$ cat src/rtl/muldiv_pkg.sv
// Shared definitions for the multiply/divide unit: FSM state encoding,
// move-from-HI/LO codes, iteration count and a small magnitude helper.
package muldiv_pkg;

    localparam int MULDIV_ITER = 32;
    localparam int CNT_W       = 5;

    typedef enum logic [1:0] {
        IDLE = 2'b00,
        MUL  = 2'b01,
        DIV  = 2'b10,
        FIX  = 2'b11
    } state_e;

    localparam logic [1:0] MF_NONE = 2'b00;
    localparam logic [1:0] MF_HI   = 2'b01;
    localparam logic [1:0] MF_LO   = 2'b10;

    // Two's-complement magnitude; 0x80000000 maps to itself, which is the
    // correct unsigned magnitude 2^31.
    function automatic logic [31:0] abs32(input logic [31:0] v);
        return v[31] ? (32'd0 - v) : v;
    endfunction

endpackage

$ cat src/rtl/muldiv_divstep.sv
// One restoring-divide iteration: shift the next dividend bit into the
// partial remainder, subtract the divisor if it fits, and shift the
// resulting quotient bit into the low end of the quotient word.
module muldiv_divstep (
    input  logic [31:0] rem_i,
    input  logic [31:0] quo_i,
    input  logic [31:0] div_i,
    output logic [31:0] rem_o,
    output logic [31:0] quo_o
);

    logic [32:0] shifted;
    logic [31:0] diff;

    // Compare/subtract; the shifted remainder needs 33 bits because the
    // divisor magnitude can be as large as 2^31.
    always_comb begin
        shifted = {rem_i, quo_i[31]};
        diff    = shifted[31:0] - div_i;
        if (shifted >= {1'b0, div_i}) begin
            rem_o = diff;
            quo_o = {quo_i[30:0], 1'b1};
        end else begin
            rem_o = shifted[31:0];
            quo_o = {quo_i[30:0], 1'b0};
        end
    end

endmodule

$ cat src/rtl/muldiv_unit.sv
// Iterative signed MULT/DIV unit with architectural HI/LO registers.
// Operands are reduced to magnitudes on start, processed unsigned in MUL or
// DIV, then signs are applied in FIX where HI/LO are written.
// Build option: define MULDIV_FAST_MUL_EN to compute the multiply in a single
// MUL cycle instead of 32 shift-add iterations; divide is iterative always.
module muldiv_unit
    import muldiv_pkg::*;
(
    input  logic        clk,
    input  logic        rst_n,
    input  logic        multE,
    input  logic        divE,
    input  logic [1:0]  mfE,
    input  logic [31:0] srcAE,
    input  logic [31:0] srcBE,
    output logic        busyE,
    output logic        stallE,
    output logic [31:0] mfResultE,
    output logic [31:0] hiE,
    output logic [31:0] loE,
    output logic        divZeroE
);

    // acc holds {partial product high, multiplier} for MUL and
    // {partial remainder, dividend/quotient} for DIV.
    state_e             state_q, state_d;
    logic [CNT_W-1:0]   cnt_q, cnt_d;
    logic [63:0]        acc_q, acc_d;
    logic [31:0]        opnd_q, opnd_d;
    logic               sign_a_q, sign_a_d;
    logic               sign_b_q, sign_b_d;
    logic               op_div_q, op_div_d;
    logic [31:0]        hi_q, hi_d;
    logic [31:0]        lo_q, lo_d;
    logic               divzero_q, divzero_d;

    logic               last_iter;
    logic               sign_diff;
    logic [31:0]        div_rem;
    logic [31:0]        div_quo;
    logic [63:0]        mul_next;
    logic [63:0]        prod_signed;
    logic [31:0]        quo_signed;
    logic [31:0]        rem_signed;

    muldiv_divstep u_divstep (
        .rem_i (acc_q[63:32]),
        .quo_i (acc_q[31:0]),
        .div_i (opnd_q),
        .rem_o (div_rem),
        .quo_o (div_quo)
    );

`ifdef MULDIV_FAST_MUL_EN
    // Full 64-bit magnitude product in one step.
    always_comb begin
        mul_next = {32'd0, acc_q[31:0]} * {32'd0, opnd_q};
    end
`else
    logic [32:0] mul_sum;

    // One shift-add step: add the multiplicand when the multiplier LSB is
    // set, then shift the whole accumulator right by one.
    always_comb begin
        mul_sum  = {1'b0, acc_q[63:32]} + (acc_q[0] ? {1'b0, opnd_q} : 33'd0);
        mul_next = {mul_sum, acc_q[31:1]};
    end
`endif

    // Sign fix-up of the unsigned results.
    always_comb begin
        last_iter   = (cnt_q == CNT_W'(MULDIV_ITER - 1));
        sign_diff   = sign_a_q ^ sign_b_q;
        prod_signed = sign_diff ? (64'd0 - acc_q) : acc_q;
        quo_signed  = sign_diff ? (32'd0 - acc_q[31:0]) : acc_q[31:0];
        rem_signed  = sign_a_q ? (32'd0 - acc_q[63:32]) : acc_q[63:32];
    end

    // Next-state and datapath update for the IDLE/MUL/DIV/FIX sequence.
    always_comb begin
        state_d   = state_q;
        cnt_d     = cnt_q;
        acc_d     = acc_q;
        opnd_d    = opnd_q;
        sign_a_d  = sign_a_q;
        sign_b_d  = sign_b_q;
        op_div_d  = op_div_q;
        hi_d      = hi_q;
        lo_d      = lo_q;
        divzero_d = 1'b0;
        case (state_q)
            IDLE: begin
                if (multE || divE) begin
                    sign_a_d = srcAE[31];
                    sign_b_d = srcBE[31];
                    acc_d    = {32'd0, abs32(srcAE)};
                    opnd_d   = abs32(srcBE);
                    cnt_d    = '0;
                    op_div_d = !multE;
                    state_d  = multE ? MUL : DIV;
                end
            end
            MUL: begin
                acc_d = mul_next;
`ifdef MULDIV_FAST_MUL_EN
                state_d = FIX;
`else
                cnt_d = cnt_q + CNT_W'(1);
                if (last_iter) begin
                    state_d = FIX;
                end
`endif
            end
            DIV: begin
                acc_d = {div_rem, div_quo};
                cnt_d = cnt_q + CNT_W'(1);
                if (last_iter) begin
                    state_d   = FIX;
                    divzero_d = (opnd_q == 32'd0);
                end
            end
            FIX: begin
                if (op_div_q) begin
                    // With a zero divisor every step subtracts nothing, so the
                    // remainder ends up equal to the dividend magnitude and
                    // rem_signed reproduces the original dividend for HI.
                    lo_d = (opnd_q == 32'd0) ? 32'hFFFF_FFFF : quo_signed;
                    hi_d = rem_signed;
                end else begin
                    hi_d = prod_signed[63:32];
                    lo_d = prod_signed[31:0];
                end
                state_d = IDLE;
            end
            default: state_d = IDLE;
        endcase
    end

    // State and datapath registers; reset aborts any operation in flight.
    always_ff @(posedge clk or negedge rst_n) begin
        if (!rst_n) begin
            state_q   <= IDLE;
            cnt_q     <= '0;
            acc_q     <= '0;
            opnd_q    <= '0;
            sign_a_q  <= 1'b0;
            sign_b_q  <= 1'b0;
            op_div_q  <= 1'b0;
            hi_q      <= '0;
            lo_q      <= '0;
            divzero_q <= 1'b0;
        end else begin
            state_q   <= state_d;
            cnt_q     <= cnt_d;
            acc_q     <= acc_d;
            opnd_q    <= opnd_d;
            sign_a_q  <= sign_a_d;
            sign_b_q  <= sign_b_d;
            op_div_q  <= op_div_d;
            hi_q      <= hi_d;
            lo_q      <= lo_d;
            divzero_q <= divzero_d;
        end
    end

    // Status, stall request and move-from-HI/LO read port.
    always_comb begin
        busyE    = (state_q != IDLE);
        stallE   = busyE && (multE || divE || (mfE != MF_NONE));
        hiE      = hi_q;
        loE      = lo_q;
        divZeroE = divzero_q;
        case (mfE)
            MF_HI:   mfResultE = hi_q;
            MF_LO:   mfResultE = lo_q;
            default: mfResultE = 32'd0;
        endcase
    end

endmodule

$ cat config.mk
export PLATFORM = ihp-sg13g2
export DESIGN_NAME = muldiv_unit
export DESIGN_NICKNAME = d
export VERILOG_FILES = /design/src/rtl/muldiv_pkg.sv /design/src/rtl/muldiv_divstep.sv /design/src/rtl/muldiv_unit.sv
export SDC_FILE = /design/constraint.sdc
export NUM_CORES = 1
export LEC_CHECK = 0
export BUFFER_PORTS_ARGS = -buffer_cell sg13g2_buf_2
export CAP_MARGIN = 20
export CORE_ASPECT_RATIO = 1.1
export CORE_MARGIN = 22
export CORE_UTILIZATION = 60
export CTS_BUF_LIST = sg13g2_buf_2
export DETAILED_ROUTE_END_ITERATION = 6
export PLACE_DENSITY_LB_ADDON = 0.1
export SKIP_LAST_GASP = 1
export SLEW_MARGIN = 15
export SYNTH_ARGS = -nofsm -noshare
export SYNTH_HDL_FRONTEND = slang
export SYNTH_SLANG_ARGS = --single-unit
$ cat constraint.sdc
create_clock -name clk -period 7 [get_ports clk]
set_input_delay 0.35 -clock clk [delete_from_list [all_inputs] [get_ports clk]]
set_output_delay 0.35 -clock clk [all_outputs]
set_load 0.02 [all_outputs]
==> results of run 1 <==
final timing paths:
kind                                     endpoint  slack [ns]  depth (start not counted)
max                         acc_q[61]$_DFFE_PN0P_        3.38                         21
min                        opnd_q[26]$_DFFE_PN0P_        0.10                          1
max reg2reg                 acc_q[61]$_DFFE_PN0P_        3.38                         21
min reg2reg                opnd_q[25]$_DFFE_PN0P_        0.30                          2
max in group asynchronous     loE[11]$_DFFE_PN0P_        5.29                          8
min in group clk            opnd_q[7]$_DFFE_PN0P_        0.10                          3
final cells by class:
type	count	share of cell area [%]
clock buffers	49	1.50
repair buffers	397	10.8
inverters	137	2.52
flip-flops and latches	171	28.3
multi-input cells	1632	56.7
clock inverters	11	0.202
state kept, by name, indices dropped and copies added, names as in the netlist:
name / cells
cnt_q: 5
acc_q: 64
sign_b_q: 1
divZeroE: 1
state_q: 2
loE: 32
opnd_q: 32
hiE: 32
sign_a_q: 1
op_div_q: 1
worst register-to-register path, delay by kind of cell (launching register included):
kind / cells / stage delay (ns)
buffers and inverters: 9 / 1.50
xor gates and xnor gates: 2 / 0.25
and+or+nand+nor: 6 / 0.94
DFF: 1 / 0.26
AOI/OAI and AO/OA: 4 / 0.55
where the power goes:
group	internal [mW]	total [mW]	switching, mW
clock network	0.144	0.402	0.258
registers	1.94	2.31	0.365
logic	1.41	3.61	2.20
total	3.50	6.32	2.82
cell usage in the layout (no fill, tap or decap), types with 30 or more instances in the layout:
master / count
a21oi_1: 135
a221oi_1: 53
a22oi_1: 122
and2_1: 30
buf_1: 229
buf_2: 217
dfrbpq_1: 171
inv_1: 148
nand2_1: 200
nand2b_1: 66
nand3_1: 41
nor2_1: 137
nor2b_1: 59
nor3_1: 53
nor4_1: 41
o21ai_1: 267
or2_1: 30
xnor2_1: 166
xor2_1: 64
cell families after synthesis:
logic type | Yosys count
and+or+nand+nor | 781
AOI/OAI and AO/OA | 607
buffers and inverters | 438
xor gates and xnor gates | 230
DFF | 171
muxes | 14
layer usage:
| metal | vias to the layer above | GRT usage [%] | part of all wire, % |
|---|---|---|---|
| Metal3 | 662 | 19.9 | 45 |
| Metal5 | - | 0 | 0.086 |
| Metal1 | 8004 | - | - |
| Metal2 | 7457 | 31.0 | 49 |
| Metal4 | 13 | 0.237 | 5.9 |
through the flow:
stage	util [%]	area [um2]
finish	62.7	29600
global route	62.7	29600
CTS	62.7	29600
detailed placement	61.7	29100
global placement	61.7	29100
floorplan	-	28500
==> impl_metrics.tcl, run 1 <==
set metrics [dict create \
    dp_hpwl_um 53600 \
    h-tree-depth 5 \
    hold_class "in -> async" \
    fin_tns_setup_ns 0 \
    yosysMostFrequentCell "o21ai_1" \
    route.metal3.wl_um 29700 \
    timing.final.hold_violations 0 \
    wl_metal4_um 3910 \
    cts.clk_slew.worst_paths_ns 0.09 \
    yosysWarnings 1 \
    grt_pass1_wl_um 102000 \
    synth_compound_area_share_pct 21.5 \
    ys_seq_elements 171 \
    vias 16100 \
    antennaDiodeCount 0 \
    cts_tree "built" \
    grt_pass1_vias 15200 \
    synthTopCellsByCount "o21ai_1, buf_1, nand2_1" \
    regToRegStartpoint "acc_q[0]$_DFFE_PN0P_" \
    finalMaxSlewViolations 0 \
    wire_per_inst_um 27.7 \
    pre_cts_ws_ns 3.47 \
    rsz0062_at_grt "no" \
    dp_cells 2337 \
    multi_input_area_um2 16800 \
    syn_to_final_growth_pct 3.62 \
    critPathBufInv 9 \
    grt_max_degree 17 \
    yosys.area_share.simple_pct 24.7 \
    clk_latency_ns 0.46 \
    synth_top_area_cell "dfrbpq_1" \
    wl_metal2_um 32800 \
    ys_seq_area_share_pct 29.4 \
    worst_pin_slew_ns 0.606 \
    synth_flop_cell "dfrbpq_1" \
    syn_area_um2 28500 \
    status "complete, but fails checks" \
    ios 169 \
    start_util_pct 60.6 \
    gp_congestion 0.524 \
    p_total_mw 6.32 \
    synth.avg_cell_area_um2 12.7 \
    ir_drop_mv 5.10 \
    cp_slowest_cell "dfrbpq_1" \
    min_period_ns 3.62 \
    grtUsageTotal_pct 12.5 \
    post_cts_resized 0 \
    cpPeakStageDelay_ns 0.26 \
    synth_comb_area_leader "simple AND/OR/NAND/NOR gates" \
    crit_path_start "acc_q[0]$_DFFE_PN0P_" \
    post-cts-setup-buffer-count 0 \
    root_buffer "buf_2" \
    die_h_um 273 \
    worstSetupPathType "reg -> reg" \
    drt_iter0_drc 1043 \
    synth.area.top_cells "dfrbpq_1, o21ai_1, xnor2_1" \
    yosysUniqueCellTypes 38 \
    firstDrtPassIters 5 \
    finalSetupViolCount 0 \
    path_delay_family "buffers and inverters" \
    slew_headroom_pct 75.8 \
    final.period_utilization_pct 51.7 \
    drive_above_1_share_pct 10.2 \
    startpoint_type "register" \
    cpMostUsedCell "buf_1" \
    ant_nets 0 \
    vias_per_cell 6.73 \
    synth_top_area_share_pct 29.4 \
    fp.dieW_um 252 \
    synth_cells 2241 \
    io_buffers 168 \
    p_leak_nw 1210 \
    antenna_found_initial 1 \
    crit_chain "buf_1, buf_1, buf_1, buf_1, buf_1, buf_1, buf_1, buf_1, buf_1, nand2_1, xor2_1, nor4_1, a22oi_1, nand2_1, nor3_1, a21oi_1, nor4_2, a221oi_1, nor4_2, xnor2_1, o21ai_1" \
    cp_max_fo 8 \
    synth-xor-area-share_pct 11.7 \
    taps 0 \
    crit_path_end_kind "register" \
    drc 0 \
    clock-sinks 171 \
    die_area_um2 68700 \
    hold_buffers 0 \
    skew_ns 0.0352 \
    tritoncts.num_buffers 49 \
    fin_cells 2397 \
    syn_nets 2311 \
    regArea_um2 8380 \
    cts_max_path_buffers 3 \
    drv_fanout 1 \
    grt.overflow.total 0 \
    holdWs_ns 0.100 \
    num-fill-cells 2646 \
    rows 60 \
    drt_wl_total_um 66500 \
    max_cap_violations 0 \
    power_density_nw_per_um2 214 \
    finalNetCount 2458 \
    violations "max-fanout violations" \
    crit_arrival_ns 3.94 \
    fmax_ghz 0.276 \
    critical_path_required_ns 7.32 \
    synthMuxAreaShare_pct 0.890 \
    coreArea_um2 47100 \
    final_critical_path_setup_slack_ns 3.38 \
]
(Power assumes the default switching activity.)
==> run 2: changes to the inputs <==
--- a/config.mk
+++ b/config.mk
@@ -5,6 +5,7 @@
 export SDC_FILE = /design/constraint.sdc
 export NUM_CORES = 1
 export LEC_CHECK = 0
+export ABC_AREA = 1
 export BUFFER_PORTS_ARGS = -buffer_cell sg13g2_buf_2
 export CAP_MARGIN = 20
 export CORE_ASPECT_RATIO = 1.1
==> constraint.sdc (replaced) <==
create_clock -name clk -period 3.68 [get_ports clk]
set_input_delay 0.184 -clock clk [delete_from_list [all_inputs] [get_ports clk]]
set_output_delay 0.184 -clock clk [all_outputs]
set_load 0.02 [all_outputs]
==> impl_metrics.tcl, run 2 <==
set metrics [dict create \
    min_period_ns 3.76 \
    grt_use_metal2_pct 33.0 \
    p_leak_nw 877 \
    grtUsageTotal_pct 12.7 \
    rows 55 \
    pwr-share-comb_pct 54.0 \
    synth_flop_cell "dfrbpq_1" \
    die_area_um2 60400 \
    start_util_pct 61.2 \
    synth_top_area_cell "dfrbpq_1" \
    drive_above_1_share_pct 13.6 \
    synthTopCellsByCount "nand2_1, inv_1, a21oi_1" \
    startpoint_type "register" \
    p_int_mw 6.30 \
    timing.final.hold_violations 0 \
    syn_to_final_growth_pct 15.7 \
    antenna_found_initial 0 \
    power_density_nw_per_um2 397 \
    pwr-share-clk_pct 6.6 \
    pre_cts_ws_ns -0.0250 \
    crit_arrival_ns 4.06 \
    placed_area_um2 25700 \
    ant_nets 0 \
    hold_class "in -> reg" \
    stdcell_area_um2 28300 \
    critical_path_required_ns 3.98 \
    wire_per_inst_um 26.2 \
    final_core_util_pct 70.8 \
    status "complete, but fails checks" \
    dp_hpwl_um 48100 \
    final.period_utilization_pct 102 \
    grt_max_degree 17 \
    skew_ns 0.0345 \
    grt_pass1_wl_um 90600 \
    drt_iter0_drc 1036 \
    ios 169 \
    syn_nets 2054 \
    cp_max_fo 4 \
    drv_fanout 1 \
    synth.area.top_cells "dfrbpq_1, a21oi_1, nand2_1" \
    die_h_um 256 \
    yosysUniqueCellTypes 35 \
    top_register "acc_q" \
    crit_path_end_kind "register" \
    synth_cells 1984 \
    yosysMostFrequentCell "nand2_1" \
    ys_seq_elements 171 \
    coreArea_um2 39900 \
    finalMaxSlewViolations 0 \
    grt.busiest_layer "Metal2" \
    gp_congestion 0.563 \
    largest_reg_flops 64 \
    cpPeakStageDelay_ns 0.22 \
    io_buffers 168 \
    cts_tree "built" \
    worstSetupPathType "reg -> reg" \
    worst_pin_slew_ns 0.483 \
    slew_headroom_pct 80.7 \
    path_delay_family "buffers and inverters" \
    fp.dieW_um 236 \
    cts.clk_slew.worst_paths_ns 0.07 \
    grt.overflow.total 0 \
    layout_commonest_cell "buf_1" \
    tritoncts.num_buffers 49 \
    cts_max_path_buffers 3 \
    power.switching_mw 4.91 \
    drt_wl_total_um 62500 \
    seqPwrFrac_pct 39.4 \
    clk_latency_ns 0.45 \
    antennaDiodeCount 0 \
    firstDrtPassIters 5 \
    cp_slowest_cell "dfrbpq_2" \
    finalNetCount 2450 \
    h-tree-depth 5 \
    vias 15200 \
    gr-usage-metal4_pct 0.623 \
    synth_top_area_share_pct 34.3 \
    num-fill-cells 2032 \
    root_buffer "buf_2" \
    max_cap_violations 0 \
    ir_drop_mv 9.53 \
    taps 0 \
    cpMostUsedCell "buf_1" \
    critPathBufInv 33 \
    ys_seq_area_share_pct 34.3 \
    drc 0 \
    grt_pass1_vias 13500 \
    violations "max-fanout violations, negative setup slack" \
    syn_area_um2 24400 \
    rsz0062_at_grt "yes" \
    clock-sinks 171 \
    vias_per_cell 6.34 \
    final_critical_path_setup_slack_ns -0.0826 \
    grt_use_metal3_pct 18.8 \
    synth.avg_cell_area_um2 12.3 \
    finalSetupViolCount 2 \
    final_cell_mix "buf_1, inv_1, buf_2" \
    fmax_ghz 0.266 \
    p_sw_share_pct 43.8 \
    yosysWarnings 1 \
]
run 2: per-stage QoR:
step | instances | power, mW | hold WS (ns) | TNS, ns
2_1_floorplan | 1984 | 8.45 | 0.256 | 0
6_report | 2389 | 11.2 | 0.0659 | -0.160
3_3_place_gp | 2144 | 10.1 | 0.276 | 0
5_1_grt | 2389 | 12.0 | 0.00932 | -2.34
4_1_cts | 2249 | 10.9 | 0.00301 | 0
3_5_place_dp | 2144 | 10.2 | 0.279 | -0.0250
run 2: worst paths after layout:
kind | end | cells after the start | startpoint | slack, ns
min in group asynchronous | acc_q[62]$_DFFE_PN0P_ | 2 | rst_n | 0.35
setup reg to reg | loE[10]$_DFFE_PN0P_ | 43 | acc_q[2]$_DFFE_PN0P_ | -0.08
setup / recovery | loE[10]$_DFFE_PN0P_ | 43 | acc_q[2]$_DFFE_PN0P_ | -0.08
hold / removal | acc_q[7]$_DFFE_PN0P_ | 4 | srcAE[7] | 0.07
max in group asynchronous | loE[10]$_DFFE_PN0P_ | 6 | rst_n | 2.27
hold reg to reg | cnt_q[4]$_DFFE_PN0P_ | 2 | cnt_q[4]$_DFFE_PN0P_ | 0.30
run 2: cell type report:
cell class / count / area [um2] / area share (%)
clock buffers: 49 / 445 / 1.57
clock inverters: 11 / 59.9 / 0.212
flip-flops and latches: 171 / 8390 / 29.7
multi-input cells: 1386 / 13200 / 46.7
inverters: 248 / 1400 / 4.96
repair buffers: 524 / 4760 / 16.9
run 2: power by group through the flow:
| stage | Sequential, mW | Clock [mW] | Combinational [mW] |
|---|---|---|---|
| 2_1_floorplan | 4.16 | 0 | 4.29 |
| 3_3_place_gp | 4.43 | 0 | 5.63 |
| 3_5_place_dp | 4.44 | 0 | 5.74 |
| 4_1_cts | 4.40 | 0.740 | 5.80 |
| 5_1_grt | 4.50 | 0.821 | 6.68 |
| 6_report | 4.41 | 0.742 | 6.06 |
run 2: repair_timing:
item,4_1_cts,5_1_grt
setup buffers,0,123
hold endpoints to repair,48,17
gates resized for setup,0,38
setup endpoints to repair,0,57
hold buffers,45,17
run 2: kinds of logic after synthesis:
family	count (synthesis)	synth area share (%)
buffers and inverters	427	12.1
AND/OR/NAND/NOR	812	28.4
flip-flops	171	34.3
XOR/XNOR	106	6.30
AO/OA/AOI/OAI	468	18.9
run 2: layer usage:
| metal | up-vias | wire (um) |
|---|---|---|
| Metal5 | - | 78 |
| Metal4 | 20 | 5820 |
| Metal3 | 746 | 25500 |
| Metal2 | 6918 | 31100 |
| Metal1 | 7474 | - |
run 2: worst reg2reg max path: cells and delay by family (launching register included):
kind	cells	stage delay (ns)
compound gates	2	0.19
buf+inv	33	2.51
flops	1	0.22
simple gates	8	0.68
==> run 3: changes to the inputs <==
--- a/config.mk
+++ b/config.mk
@@ -14,6 +14,7 @@
 export CTS_BUF_LIST = sg13g2_buf_2
 export DETAILED_ROUTE_END_ITERATION = 6
 export PLACE_DENSITY_LB_ADDON = 0.1
+export REMOVE_ABC_BUFFERS = 1
 export SKIP_LAST_GASP = 1
 export SLEW_MARGIN = 15
 export SYNTH_ARGS = -nofsm -noshare
==> impl_metrics.tcl, run 3 (synthesis gave the netlist of run 2 again) <==
set metrics [dict create \
    start_util_pct 61.2 \
    root_buffer "buf_2" \
    holdCritStartpoint "srcAE[2]" \
    pwr-share-clk_pct 6.7 \
    largest_reg_flops 64 \
    cts_tree "built" \
    final_cell_mix "buf_1, inv_1, buf_2" \
    slew_headroom_pct 79.8 \
    fin_cells 2364 \
    seqPwrFrac_pct 39.6 \
    top_register "acc_q" \
    layout_commonest_cell "buf_1" \
    r2r_cells 46 \
    r2r_end "acc_q[32]$_DFFE_PN0P_" \
    antennaDiodeCount 0 \
    p_sw_share_pct 43.3 \
    p_int_mw 6.29 \
    crit_path_end_kind "register" \
    fmax_ghz 0.266 \
    dp_cells 2148 \
    finalSetupViolCount 1 \
    crit_arrival_ns 4.09 \
    die_h_um 256 \
    rsz0062_at_grt "yes" \
    ir_drop_mv 18.3 \
    finalMaxSlewViolations 0 \
    ant_nets 0 \
    clk_latency_ns 0.46 \
    drt_wl_total_um 59500 \
    tritoncts.num_buffers 49 \
    regToRegStartpoint "acc_q[0]$_DFFE_PN0P_" \
    gp_congestion 0.551 \
    worst_pin_slew_ns 0.507 \
    drv_fanout 1 \
    taps 0 \
    cp_slowest_cell "dfrbpq_2" \
    syn_to_final_growth_pct 15.1 \
    worstSetupPathType "reg -> reg" \
    cp_max_fo 7 \
    grt_pass1_wl_um 87900 \
    violations "max-fanout violations, negative setup slack" \
    final_critical_path_setup_slack_ns -0.0815 \
    drive_above_1_share_pct 14.0 \
    die_area_um2 60400 \
    grt.overflow.total 0 \
    timing.final.hold_violations 0 \
    regToRegSetupSlack_ns -0.08 \
    grt_pass1_vias 13600 \
    drt_iter0_drc 881 \
    h-tree-depth 5 \
    cts_max_path_buffers 3 \
    clock-sinks 171 \
    antenna_found_initial 0 \
    coreArea_um2 39900 \
    p_leak_nw 889 \
    holdPathStages 4 \
    power.switching_mw 4.80 \
    ios 169 \
    vias 14700 \
    finalNetCount 2425 \
    fin_tns_setup_ns -0.0815 \
    skew_ns 0.0246 \
    pwr-share-comb_pct 53.8 \
    hold_path_end "acc_q[2]$_DFFE_PN0P_" \
    grtUsageTotal_pct 12.3 \
    final.period_utilization_pct 102 \
    critical_path_required_ns 4.01 \
    grt_max_degree 17 \
    final_core_util_pct 70.4 \
    cts.clk_slew.worst_paths_ns 0.07 \
    max_cap_violations 0 \
    drc 0 \
    firstDrtPassIters 6 \
    num-fill-cells 2028 \
    dp_hpwl_um 46300 \
    cpPeakStageDelay_ns 0.22 \
    rows 55 \
    io_buffers 168 \
    vias_per_cell 6.22 \
    power_density_nw_per_um2 395 \
    fp.dieW_um 236 \
    wire_per_inst_um 25.2 \
    startpoint_type "register" \
    hold_class "in -> reg" \
    cpMostUsedCell "buf_1" \
    status "complete, but fails checks" \
    min_period_ns 3.76 \
]
## run 3: worst max-delay path: cells and delay by family (launching register included)
family / cells / cell delay, ns
buf+inv: 42 / 3.00
simple gates: 4 / 0.42
flops: 1 / 0.22
## run 3: metrics by stage
stage | hold slack, ns | setup WS (ns) | instance area, um2 | total power [mW]
detailed placement | 0.287 | 0.0785 | 25700 | 10.0
finish | 0.0490 | -0.0815 | 28100 | 11.1
global placement | 0.272 | 0.153 | 25700 | 9.94
floorplan | 0.256 | -0.156 | 22900 | 8.06
CTS | 0.00117 | 0.125 | 27000 | 10.8
global route | 0.00204 | -0.225 | 28100 | 11.9
## run 3: how the worst max path moves through the flow
stage	slack [ns]	endpoint	from
floorplan	-0.16	acc_q[62]$_DFFE_PN0P_	acc_q[31]$_DFFE_PN0P_
global placement	0.15	acc_q[30]$_DFFE_PN0P_	srcAE[0]
detailed placement	0.08	acc_q[30]$_DFFE_PN0P_	srcAE[0]
CTS	0.13	acc_q[63]$_DFFE_PN0P_	acc_q[0]$_DFFE_PN0P_
global route	-0.23	hiE[19]$_DFFE_PN0P_	acc_q[0]$_DFFE_PN0P_
finish	-0.08	acc_q[32]$_DFFE_PN0P_	acc_q[0]$_DFFE_PN0P_
## run 3: power groups by stage
stage	registers, mW	clock network (mW)	logic (mW)
finish	4.39	0.741	5.96
global route	4.48	0.820	6.59
CTS	4.38	0.738	5.68
global placement	4.41	0	5.53
floorplan	4.42	0	3.65
detailed placement	4.43	0	5.62
## run 3: cell type report
cell class / instances / area [um2] / share of cell area [%]
Multi-Input combinational cell: 1386 / 13200 / 47.0
Sequential cell: 171 / 8390 / 29.8
Timing Repair Buffer: 499 / 4590 / 16.3
Inverter: 248 / 1400 / 5.00
Clock buffer: 49 / 445 / 1.58
Clock inverter: 11 / 59.9 / 0.213
## run 3: per-layer routing
layer	vias up	wire length [um]	GRT usage [%]
Metal5	-	166	0
Metal4	14	4960	1.06
Metal3	643	24700	18.8
Metal2	6608	29600	30.5
Metal1	7433	-	-
## run 3: what timing repair did
item,4_1_cts,5_1_grt
endpoints found under the setup margin,0,59
hold endpoints to repair,52,17
setup buffers,0,91
gates resized for setup,0,43
hold buffers,49,17
